### src/rtl/apb_pkg.sv
// -----------------------------------------------------------------------------
// apb_pkg
//   Shared types and constants for the APB master bridge.
//   - apb_mst_state_t : bridge FSM states
//   - APB_ADDR_W / APB_DATA_W : default APB address / data widths
//   - apb_cmd_t : one system-side command (direction, address, write data)
// -----------------------------------------------------------------------------
package apb_pkg;

   localparam int APB_ADDR_W = 32;
   localparam int APB_DATA_W = 32;

   typedef enum logic [1:0] {
      IDLE   = 2'd0,
      SETUP  = 2'd1,
      ACCESS = 2'd2,
      RESP   = 2'd3
   } apb_mst_state_t;

   typedef struct packed {
      logic                  write;
      logic [APB_ADDR_W-1:0] addr;
      logic [APB_DATA_W-1:0] wdata;
   } apb_cmd_t;

endpackage

### src/rtl/apb_wait_timer.sv
// -----------------------------------------------------------------------------
// apb_wait_timer
//   Counts ACCESS-phase cycles and flags the cycle on which the wait limit is
//   reached.
//   i_clk     : clock
//   i_rst     : synchronous reset, active-high
//   i_clr     : clear the counter (transfer is entering SETUP)
//   i_en      : count this cycle (bridge is in ACCESS)
//   o_expired : current ACCESS cycle is the last one allowed
//               (never asserted when TIMEOUT_CYCLES = 0)
// -----------------------------------------------------------------------------
module apb_wait_timer #(
   parameter int TIMEOUT_CYCLES = 16
) (
   input  logic i_clk,
   input  logic i_rst,
   input  logic i_clr,
   input  logic i_en,
   output logic o_expired
);

   localparam int CW = (TIMEOUT_CYCLES > 0) ? $clog2(TIMEOUT_CYCLES + 1) : 1;

   logic [CW-1:0] r_cnt;

   // Saturating counter: it is never allowed to wrap back to a low value,
   // so a stuck transfer cannot sneak past the compare.
   always_ff @(posedge i_clk) begin
      if (i_rst || i_clr) begin
         r_cnt <= '0;
      end else if (i_en && (r_cnt != {CW{1'b1}})) begin
         r_cnt <= r_cnt + 1'b1;
      end
   end

   // Counter holds the number of ACCESS cycles already completed, so
   // value TIMEOUT_CYCLES-1 marks the TIMEOUT_CYCLES-th ACCESS cycle.
   generate
      if (TIMEOUT_CYCLES == 0) begin : g_no_tmo
         assign o_expired = 1'b0;
      end else begin : g_tmo
         assign o_expired = i_en && (r_cnt == CW'(TIMEOUT_CYCLES - 1));
      end
   endgenerate

endmodule

### src/rtl/apb_master_bridge.sv
// -----------------------------------------------------------------------------
// apb_master_bridge
//   APB3 requester. Accepts one command at a time on a valid/ready channel,
//   runs the SETUP/ACCESS handshake on the APB bus and returns the completion
//   on a valid/ready response channel. An ACCESS-phase timeout aborts
//   transfers whose slave never raises pready.
//   pclk / preset            : clock, synchronous active-high reset
//   cmd_valid/ready          : command handshake
//   cmd_write/addr/wdata     : command payload
//   rsp_valid/ready          : response handshake
//   rsp_rdata/err/timeout    : response payload
//   psel/penable/pwrite/
//   paddr/pwdata             : APB request outputs (all registered)
//   prdata/pready/pslverr    : APB completion inputs
// -----------------------------------------------------------------------------
module apb_master_bridge
   import apb_pkg::*;
#(
   parameter int ADDR_W         = APB_ADDR_W,
   parameter int DATA_W         = APB_DATA_W,
   parameter int TIMEOUT_CYCLES = 16
) (
   input  logic              pclk,
   input  logic              preset,
   input  logic              cmd_valid,
   output logic              cmd_ready,
   input  logic              cmd_write,
   input  logic [ADDR_W-1:0] cmd_addr,
   input  logic [DATA_W-1:0] cmd_wdata,
   output logic              rsp_valid,
   input  logic              rsp_ready,
   output logic [DATA_W-1:0] rsp_rdata,
   output logic              rsp_err,
   output logic              rsp_timeout,
   output logic              psel,
   output logic              penable,
   output logic              pwrite,
   output logic [ADDR_W-1:0] paddr,
   output logic [DATA_W-1:0] pwdata,
   input  logic [DATA_W-1:0] prdata,
   input  logic              pready,
   input  logic              pslverr
);

   apb_mst_state_t    r_state;
   logic              r_cmd_ready;
   logic              r_psel;
   logic              r_penable;
   logic              r_pwrite;
   logic [ADDR_W-1:0] r_paddr;
   logic [DATA_W-1:0] r_pwdata;
   logic              r_rsp_valid;
   logic [DATA_W-1:0] r_rsp_rdata;
   logic              r_rsp_err;
   logic              r_rsp_timeout;

   logic w_accept;
   logic w_aligned;
   logic w_start;
   logic w_in_access;
   logic w_expired;

   assign w_accept    = (r_state == IDLE) && cmd_valid && r_cmd_ready;
   assign w_aligned   = (cmd_addr[1:0] == 2'b00);
   assign w_start     = w_accept && w_aligned;
   assign w_in_access = (r_state == ACCESS);

   apb_wait_timer #(
      .TIMEOUT_CYCLES (TIMEOUT_CYCLES)
   ) u_timer (
      .i_clk     (pclk),
      .i_rst     (preset),
      .i_clr     (w_start),
      .i_en      (w_in_access),
      .o_expired (w_expired)
   );

   always_ff @(posedge pclk) begin
      if (preset) begin
         r_state       <= IDLE;
         r_cmd_ready   <= 1'b1;
         r_psel        <= 1'b0;
         r_penable     <= 1'b0;
         r_pwrite      <= 1'b0;
         r_paddr       <= '0;
         r_pwdata      <= '0;
         r_rsp_valid   <= 1'b0;
         r_rsp_rdata   <= '0;
         r_rsp_err     <= 1'b0;
         r_rsp_timeout <= 1'b0;
      end else begin
         case (r_state)
            IDLE: begin
               if (w_accept) begin
                  r_cmd_ready <= 1'b0;
                  if (w_aligned) begin
                     // Bus fields are latched once here and held through
                     // ACCESS; read transfers drive zero write data.
                     r_state  <= SETUP;
                     r_psel   <= 1'b1;
                     r_pwrite <= cmd_write;
                     r_paddr  <= cmd_addr;
                     r_pwdata <= cmd_write ? cmd_wdata : '0;
                  end else begin
                     // Misaligned: answer with an error, never touch the bus.
                     r_state     <= RESP;
                     r_rsp_valid <= 1'b1;
                     r_rsp_err   <= 1'b1;
                  end
               end
            end
            SETUP: begin
               r_state   <= ACCESS;
               r_penable <= 1'b1;
            end
            ACCESS: begin
               // pready wins over the timeout on the final allowed cycle.
               if (pready) begin
                  r_state     <= RESP;
                  r_psel      <= 1'b0;
                  r_penable   <= 1'b0;
                  r_rsp_valid <= 1'b1;
                  r_rsp_err   <= pslverr;
                  r_rsp_rdata <= (!r_pwrite && !pslverr) ? prdata : '0;
               end else if (w_expired) begin
                  r_state       <= RESP;
                  r_psel        <= 1'b0;
                  r_penable     <= 1'b0;
                  r_rsp_valid   <= 1'b1;
                  r_rsp_err     <= 1'b1;
                  r_rsp_timeout <= 1'b1;
                  r_rsp_rdata   <= '0;
               end
            end
            RESP: begin
               if (rsp_ready) begin
                  r_state       <= IDLE;
                  r_cmd_ready   <= 1'b1;
                  r_rsp_valid   <= 1'b0;
                  r_rsp_rdata   <= '0;
                  r_rsp_err     <= 1'b0;
                  r_rsp_timeout <= 1'b0;
               end
            end
            default: begin
               r_state     <= IDLE;
               r_cmd_ready <= 1'b1;
            end
         endcase
      end
   end

   assign cmd_ready   = r_cmd_ready;
   assign psel        = r_psel;
   assign penable     = r_penable;
   assign pwrite      = r_pwrite;
   assign paddr       = r_paddr;
   assign pwdata      = r_pwdata;
   assign rsp_valid   = r_rsp_valid;
   assign rsp_rdata   = r_rsp_rdata;
   assign rsp_err     = r_rsp_err;
   assign rsp_timeout = r_rsp_timeout;

endmodule

### config.mk
export PLATFORM = asap7
export DESIGN_NAME = apb_master_bridge
export DESIGN_NICKNAME = d
export VERILOG_FILES = /design/src/rtl/apb_pkg.sv /design/src/rtl/apb_wait_timer.sv /design/src/rtl/apb_master_bridge.sv
export SDC_FILE = /design/constraint.sdc
export NUM_CORES = 1
export LEC_CHECK = 0
export BUFFER_PORTS_ARGS = -buffer_cell BUFx3_ASAP7_75t_R
export CAP_MARGIN = 30
export CORE_MARGIN = 2.5
export CORE_UTILIZATION = 50
export CORNER = BC
export CTS_CLUSTER_SIZE = 30
export DETAILED_ROUTE_END_ITERATION = 8
export PLACE_DENSITY = 0.82
export SLEW_MARGIN = 10
export SYNTH_ARGS = -nofsm -noshare
export SYNTH_HDL_FRONTEND = slang
export SYNTH_SLANG_ARGS = --single-unit
### constraint.sdc
# times in ps, capacitances in fF
create_clock -name pclk -period 230 [get_ports pclk]
set_input_delay 46 -clock pclk [delete_from_list [all_inputs] [get_ports pclk]]
set_output_delay 46 -clock pclk [all_outputs]
set_load 0.5 [all_outputs]
==> results.py, run 1 <==
metrics = {
    "outcome": {
        "outcome": "finished, final reports clean",
    },
    "grt": {
        "grt_first_pass_wirelength_mm": 2.679,
        "total_grt_usage_pct": 7.940,
        "grt_overflow": 0,
        "maximum_number_of_pins_on_one_net_before_global_route_repair": 54,
        "first_global_vias": 5021,
    },
    "yosys": {
        "post_synth.cell_area_avg_sq_um": 0.1293,
        "synth-seq-cells": 110,
        "cells_after_synthesis": 500,
        "postSynthNetCount": 603,
        "asyncSetResetFlopFracSynth_pct": 0,
        "synthesis.yosys.warnings": 1,
        "syn-cell-area_sq_um": 64.63,
        "synth_flop_cell": "DFFHQNx1",
        "synth-seq-area-share_pct": 49.63,
        "synth_cell_type_count": 29,
    },
    "job": {
        "maxCapViolations": 0,
    },
    "hold_path": {
        "hold_path.startpoint": "cmd_wdata[14]",
        "worstHoldPathType": "primary input to register",
    },
    "pwr": {
        "cellPowerDensity_nw_per_um2": 17430,
        "power.static_leakage_uw": 0.05935,
        "vdd.ir_drop.worst_v": 0.01060,
    },
    "timing": {
        "period_minus_slack_ps": 200.1,
        "slew_violations": 0,
        "fin_worst_hold_slack_ps": 5.127,
        "setup_tns_ps": 0,
        "period_share_pct": 87.01,
        "worstMarginPinSlew_ps": 117.4,
        "max-slew-margin-rel_pct": 63.30,
        "report.final.setup_viol": 0,
        "clock.fmax_ghz": 4.997,
        "grt_setup_unrepaired": "false",
        "timing.final.hold_violations": 0,
        "timing.clock.skew_ps": 3.612,
    },
    "clock_network": {
        "postCtsSetupRepairBufs": 0,
        "cts_buffer_depth": 2,
        "clkSlewWorstSetupHoldPaths_ps": 23,
        "hold_buffers": 0,
        "cts.sinks": 110,
        "htree_levels": 3,
        "root_buffer_selected_by_cts": "BUFx4",
        "cts_tree": "built",
        "tritoncts.num_buffers": 9,
        "clkLatencyLatePin_ps": 50,
        "cts.repair.resized": 0,
    },
    "finish": {
        "diodes": 0,
        "area_delta_synth_final_pct": 31.45,
        "nNetsFinal": 798,
        "mostFrequentLayoutCell": "BUFx3",
        "mostFrequentLayoutCells": "BUFx3, INVx1, DFFHQNx1, NOR2x1, AND3x1",
        "drive_above_1_share_pct": 48.93,
        "post-route-util_pct": 68.00,
    },
    "worst_setup_path": {
        "critical_path.reg2reg.startpoint": "u_timer.r_cnt[1]$_SDFFE_PP0P_",
        "reg2regPathDepth": 6,
        "worstSetupStartpoint": "u_timer.r_cnt[1]$_SDFFE_PP0P_",
        "critical_path_endpoint_category": "register",
        "r2r_setup_slack_ps": 30,
        "cp-start-kind": "register",
        "worstPathRequired_ps": 272,
        "critical_path.endpoint": "rsp_rdata[3]$_SDFFE_PP0P_",
        "regToRegEndpoint": "rsp_rdata[3]$_SDFFE_PP0P_",
        "crit_fanout": 14,
        "critPathArrivalTime_ps": 242,
        "timing_worst_setup_path_type": "register to register",
    },
    "die": {
        "ioPinCount": 206,
        "num_rows": 41,
        "core_area_sq_um": 124.9,
        "die_y_um": 16.37,
        "fp.dieW_um": 16.37,
        "die_area_sq_um": 267.9,
        "floorplan.initialDensity_pct": 51.73,
    },
    "route": {
        "drt-pass1-iter-count": 6,
        "wl_m3_um": 712,
        "m2Wirelength_um": 539,
        "antenna_violating_nets_remaining": 0,
        "m4_wirelength_um": 370,
        "detail_route.wirelength_mm": 1.811,
        "drc": 0,
        "route.top_layer_used": "M5",
        "routed_via_density": 6.613,
        "route.detailed.wl_per_inst_um": 2.319,
        "initialDrtViolationCount": 182,
        "routed-via-count": 5165,
    },
    "placement": {
        "hpwl_mm": 1.450,
        "numPortBuffers": 205,
        "finalWeightedCongestion": 0.5633,
    },
}
kinds of logic (layout without fill, tap and decap cells):
kind of cell,count (synthesis),count (layout),synth area share [%]
simple gates,129,129,18.07
compound gates,114,114,19.78
buf+inv,146,345,12.27
xor+xnor,1,1,0.2481
flops,110,110,49.63
worst min-delay path by stage:
stage                               end  slack [ps]  cells after the start
2_1_floorplan  rsp_timeout$_SDFFE_PP0P_          35                      1
3_3_place_gp     rsp_valid$_SDFFE_PP0P_          37                      1
3_5_place_dp     rsp_valid$_SDFFE_PP0P_          37                      1
4_1_cts         pwdata[19]$_SDFFE_PP0P_           3                      2
5_1_grt         pwdata[28]$_SDFFE_PP0P_           1                      2
6_report        pwdata[14]$_SDFFE_PP0P_           5                      2
critical path, stage by stage (launching register included):
cell	delay, ps
DFFHQNx1	48
OR4x1	31
OA211x2	32
NOR2x2	25
BUFx6f	22
AND3x1	19
AO21x2	12
per-layer routing:
layer,track usage [%],up-vias
M5,4.922,0
M1,-,2018
M2,13.99,2569
M7,0,-
M3,13.26,451
M6,0,0
M4,7.765,127
state kept, by name (all words and copies together), names as in the netlist:
register       flops
cmd_ready          1
paddr             32
penable            1
psel               1
pwdata            32
pwrite             1
r_state            2
rsp_err            1
rsp_rdata         32
rsp_timeout        1
rsp_valid          1
u_timer.r_cnt      5
synth_stat cells, types with 3 or more instances:
library cell / number / area, sq um
NAND2x1: 6 / 0.5249
NOR2x1: 37 / 3.237
OR4x1: 3 / 0.3062
INVx1: 111 / 4.855
OR3x1: 4 / 0.3499
AND3x1: 37 / 3.237
OA211x2: 34 / 3.966
AND2x2: 3 / 0.2624
BUFx6f: 6 / 0.8748
AO21x2: 30 / 3.062
OAI21x1: 3 / 0.3499
OR2x2: 33 / 2.887
AO32x1: 33 / 3.849
BUFx2: 21 / 1.531
DFFHQNx1: 110 / 32.08
AO21x1: 6 / 0.5249
OA21x2: 3 / 0.3062
BUFx3: 7 / 0.6124
area by class of cell:
type	count	area (sq um)
Timing Repair Buffer	218	19.25
Multi-Input combinational cell	244	24.63
Sequential cell	110	32.08
Tap cell	82	2.391
Inverter	112	4.913
Clock buffer	12	1.385
Fill cell	673	39.98
Clock inverter	3	0.3208
power by group:
group / switching, uW / leakage (uW) / total, uW / internal (uW)
logic: 132 / 0.0399 / 287 / 155
registers: 20.7 / 0.0181 / 795 / 774
clock network: 243 / 0.00135 / 400 / 156
total: 396 / 0.0594 / 1480 / 1090
through the flow:
step                      worst slack, ps  area [sq um]  cells  power (uW)
after detailed placement            27.49         83.25    766        1114
after global placement              29.83         83.25    766        1109
after CTS                           29.38         84.96    781        1488
after floorplan                     37.48         64.63    500       999.3
final                               29.88         84.96    781        1481
after global routing                23.18         84.96    781        1520
Note: power is estimated with default switching activity, not from simulation.
==> run 2, diff against run 1 <==
CORE_ASPECT_RATIO = 0.5   (was not set)
CORE_MARGIN = 1   (was 2.5)
==> results.py, run 2 (synthesis gave the netlist of run 1 again) <==
metrics = {
    "outcome": {
        "outcome": "finished, final reports clean",
    },
    "clock_network": {
        "root_buffer_selected_by_cts": "BUFx4",
        "cts.repair.resized": 0,
        "clkLatencyLatePin_ps": 51,
        "htree_levels": 3,
        "cts.sinks": 110,
        "postCtsSetupRepairBufs": 0,
        "tritoncts.num_buffers": 9,
        "cts_tree": "built",
        "cts_buffer_depth": 2,
        "clkSlewWorstSetupHoldPaths_ps": 26,
        "hold_buffers": 0,
    },
    "worst_setup_path": {
        "cp-start-kind": "register",
        "worstSetupStartpoint": "u_timer.r_cnt[0]$_SDFFE_PP0P_",
        "critical-path-slowest-cell": "DFFHQNx1",
        "critical_path_endpoint_category": "register",
        "critical_path.reg2reg.startpoint": "u_timer.r_cnt[0]$_SDFFE_PP0P_",
        "regToRegEndpoint": "rsp_rdata[15]$_SDFFE_PP0P_",
        "reg2regPathDepth": 4,
        "cp_cell_sequence": "OR4x1, OA211x2, OR2x2, AO21x2",
        "timing.critical_path.slowest_cell_delay_ps": 50,
        "timing_worst_setup_path_type": "register to register",
        "worstPathRequired_ps": 281,
        "r2r_setup_slack_ps": 26,
        "critical_path.endpoint": "rsp_rdata[15]$_SDFFE_PP0P_",
        "critPathArrivalTime_ps": 255,
        "crit_fanout": 32,
    },
    "route": {
        "route.detailed.wl_per_inst_um": 1.891,
        "detail_route.wirelength_mm": 1.428,
        "drc": 0,
        "antenna_violating_nets_remaining": 0,
        "drt-pass1-iter-count": 4,
        "routed_via_density": 6.721,
        "routed-via-count": 5074,
        "initialDrtViolationCount": 111,
    },
    "pwr": {
        "power.internal_uw": 1155,
        "combPwrFrac_pct": 17.7,
        "vdd.ir_drop.worst_v": 0.006417,
        "power.share.switching_pct": 26.35,
        "cellPowerDensity_nw_per_um2": 18530,
        "share_of_total_power_in_sequential_cells_pct": 50.8,
        "power.static_leakage_uw": 0.05976,
        "design_power_total_uw": 1568,
        "pwr-share-clk_pct": 31.5,
        "p_switching_uw": 413.2,
    },
    "placement": {
        "placed_area_sq_um": 82.29,
        "hpwl_mm": 1.055,
        "finalWeightedCongestion": 0.5638,
        "numPortBuffers": 205,
    },
    "die": {
        "num_rows": 29,
        "fp.dieW_um": 18.08,
        "die_y_um": 10.04,
        "floorplan.initialDensity_pct": 51.47,
        "core_area_sq_um": 125.6,
        "ioPinCount": 206,
        "die_area_sq_um": 181.5,
    },
    "timing": {
        "timing.clock.skew_ps": 4.408,
        "grt_setup_unrepaired": "false",
        "timing.final.hold_violations": 0,
        "period_minus_slack_ps": 203.9,
        "fin_worst_hold_slack_ps": 3.912,
        "worstMarginPinSlew_ps": 108.6,
        "period_share_pct": 88.63,
        "clock.fmax_ghz": 4.906,
        "setup_tns_ps": 0,
        "report.final.setup_viol": 0,
        "max-slew-margin-rel_pct": 66.07,
        "slew_violations": 0,
    },
    "grt": {
        "grt_first_pass_wirelength_mm": 2.273,
        "grt_overflow": 0,
        "first_global_vias": 4857,
        "maximum_number_of_pins_on_one_net_before_global_route_repair": 69,
        "total_grt_usage_pct": 9.601,
    },
    "job": {
        "maxCapViolations": 0,
    },
    "finish": {
        "nNetsFinal": 795,
        "n_fill_cell": 674,
        "area_delta_synth_final_pct": 30.90,
        "post-route-util_pct": 67.37,
        "mostFrequentLayoutCells": "BUFx3, INVx1, DFFHQNx1, NOR2x1, AND3x1",
        "mostFrequentLayoutCell": "BUFx3",
        "diodes": 0,
        "drive_above_1_share_pct": 48.78,
        "post-route-cell-area_sq_um": 84.61,
    },
    "hold_path": {
        "hold_path.startpoint": "cmd_wdata[5]",
        "worstHoldPathType": "primary input to register",
    },
}
## run 2: cell type report
| cell class | count | area (sq um) | area share (%) |
|---|---|---|---|
| clock buffers | 12 | 1.823 | 2.154 |
| multi-input cells | 244 | 24.63 | 29.11 |
| well taps | 58 | 1.691 | 1.999 |
| repair buffers | 215 | 18.98 | 22.44 |
| clock inverters | 4 | 0.4957 | 0.5859 |
| flip-flops and latches | 110 | 32.08 | 37.91 |
| inverters | 112 | 4.913 | 5.807 |
## run 2: how the worst min path moves through the flow
stage	slack, ps	to	cells past startpoint
after global routing	0.6	pwdata[5]$_SDFFE_PP0P_	2
final	4	pwdata[5]$_SDFFE_PP0P_	2
after CTS	3	pwdata[9]$_SDFFE_PP0P_	2
after floorplan	35	rsp_timeout$_SDFFE_PP0P_	1
after detailed placement	36	rsp_valid$_SDFFE_PP0P_	1
after global placement	36	rsp_valid$_SDFFE_PP0P_	1
## run 2: critical path: cells and delay by family (launching register included)
kind            cells  cell delay (ps)
compound gates      2               65
flops               1               50
simple gates        2               74
## run 2: power by group through the flow
stage	logic, uW	clock network, uW	registers [uW]
6_report	277	495	796
5_1_grt	290	519	798
4_1_cts	279	501	796
3_5_place_dp	278	0	826
3_3_place_gp	277	0	826
2_1_floorplan	176	0	823
## run 2: metrics by stage
| stage | instances | worst slack [ps] |
|---|---|---|
| detailed placement | 739 | 30.05 |
| global placement | 739 | 31.11 |
| CTS | 755 | 33.63 |
| finish | 755 | 26.15 |
| floorplan | 500 | 37.48 |
| global route | 755 | 19.58 |
## run 2: metal layers
layer / part of all wire [%] / wire (um) / global-route usage (%) / vias up
M7: 0 / 0 / 0 / -
M6: 0 / 0 / 0 / 0
M5: 8.2 / 117 / 4.334 / 0
M4: 12 / 172 / 4.852 / 151
M3: 45 / 640 / 18.36 / 382
M2: 35 / 497 / 19.63 / 2528
M1: - / - / - / 2013
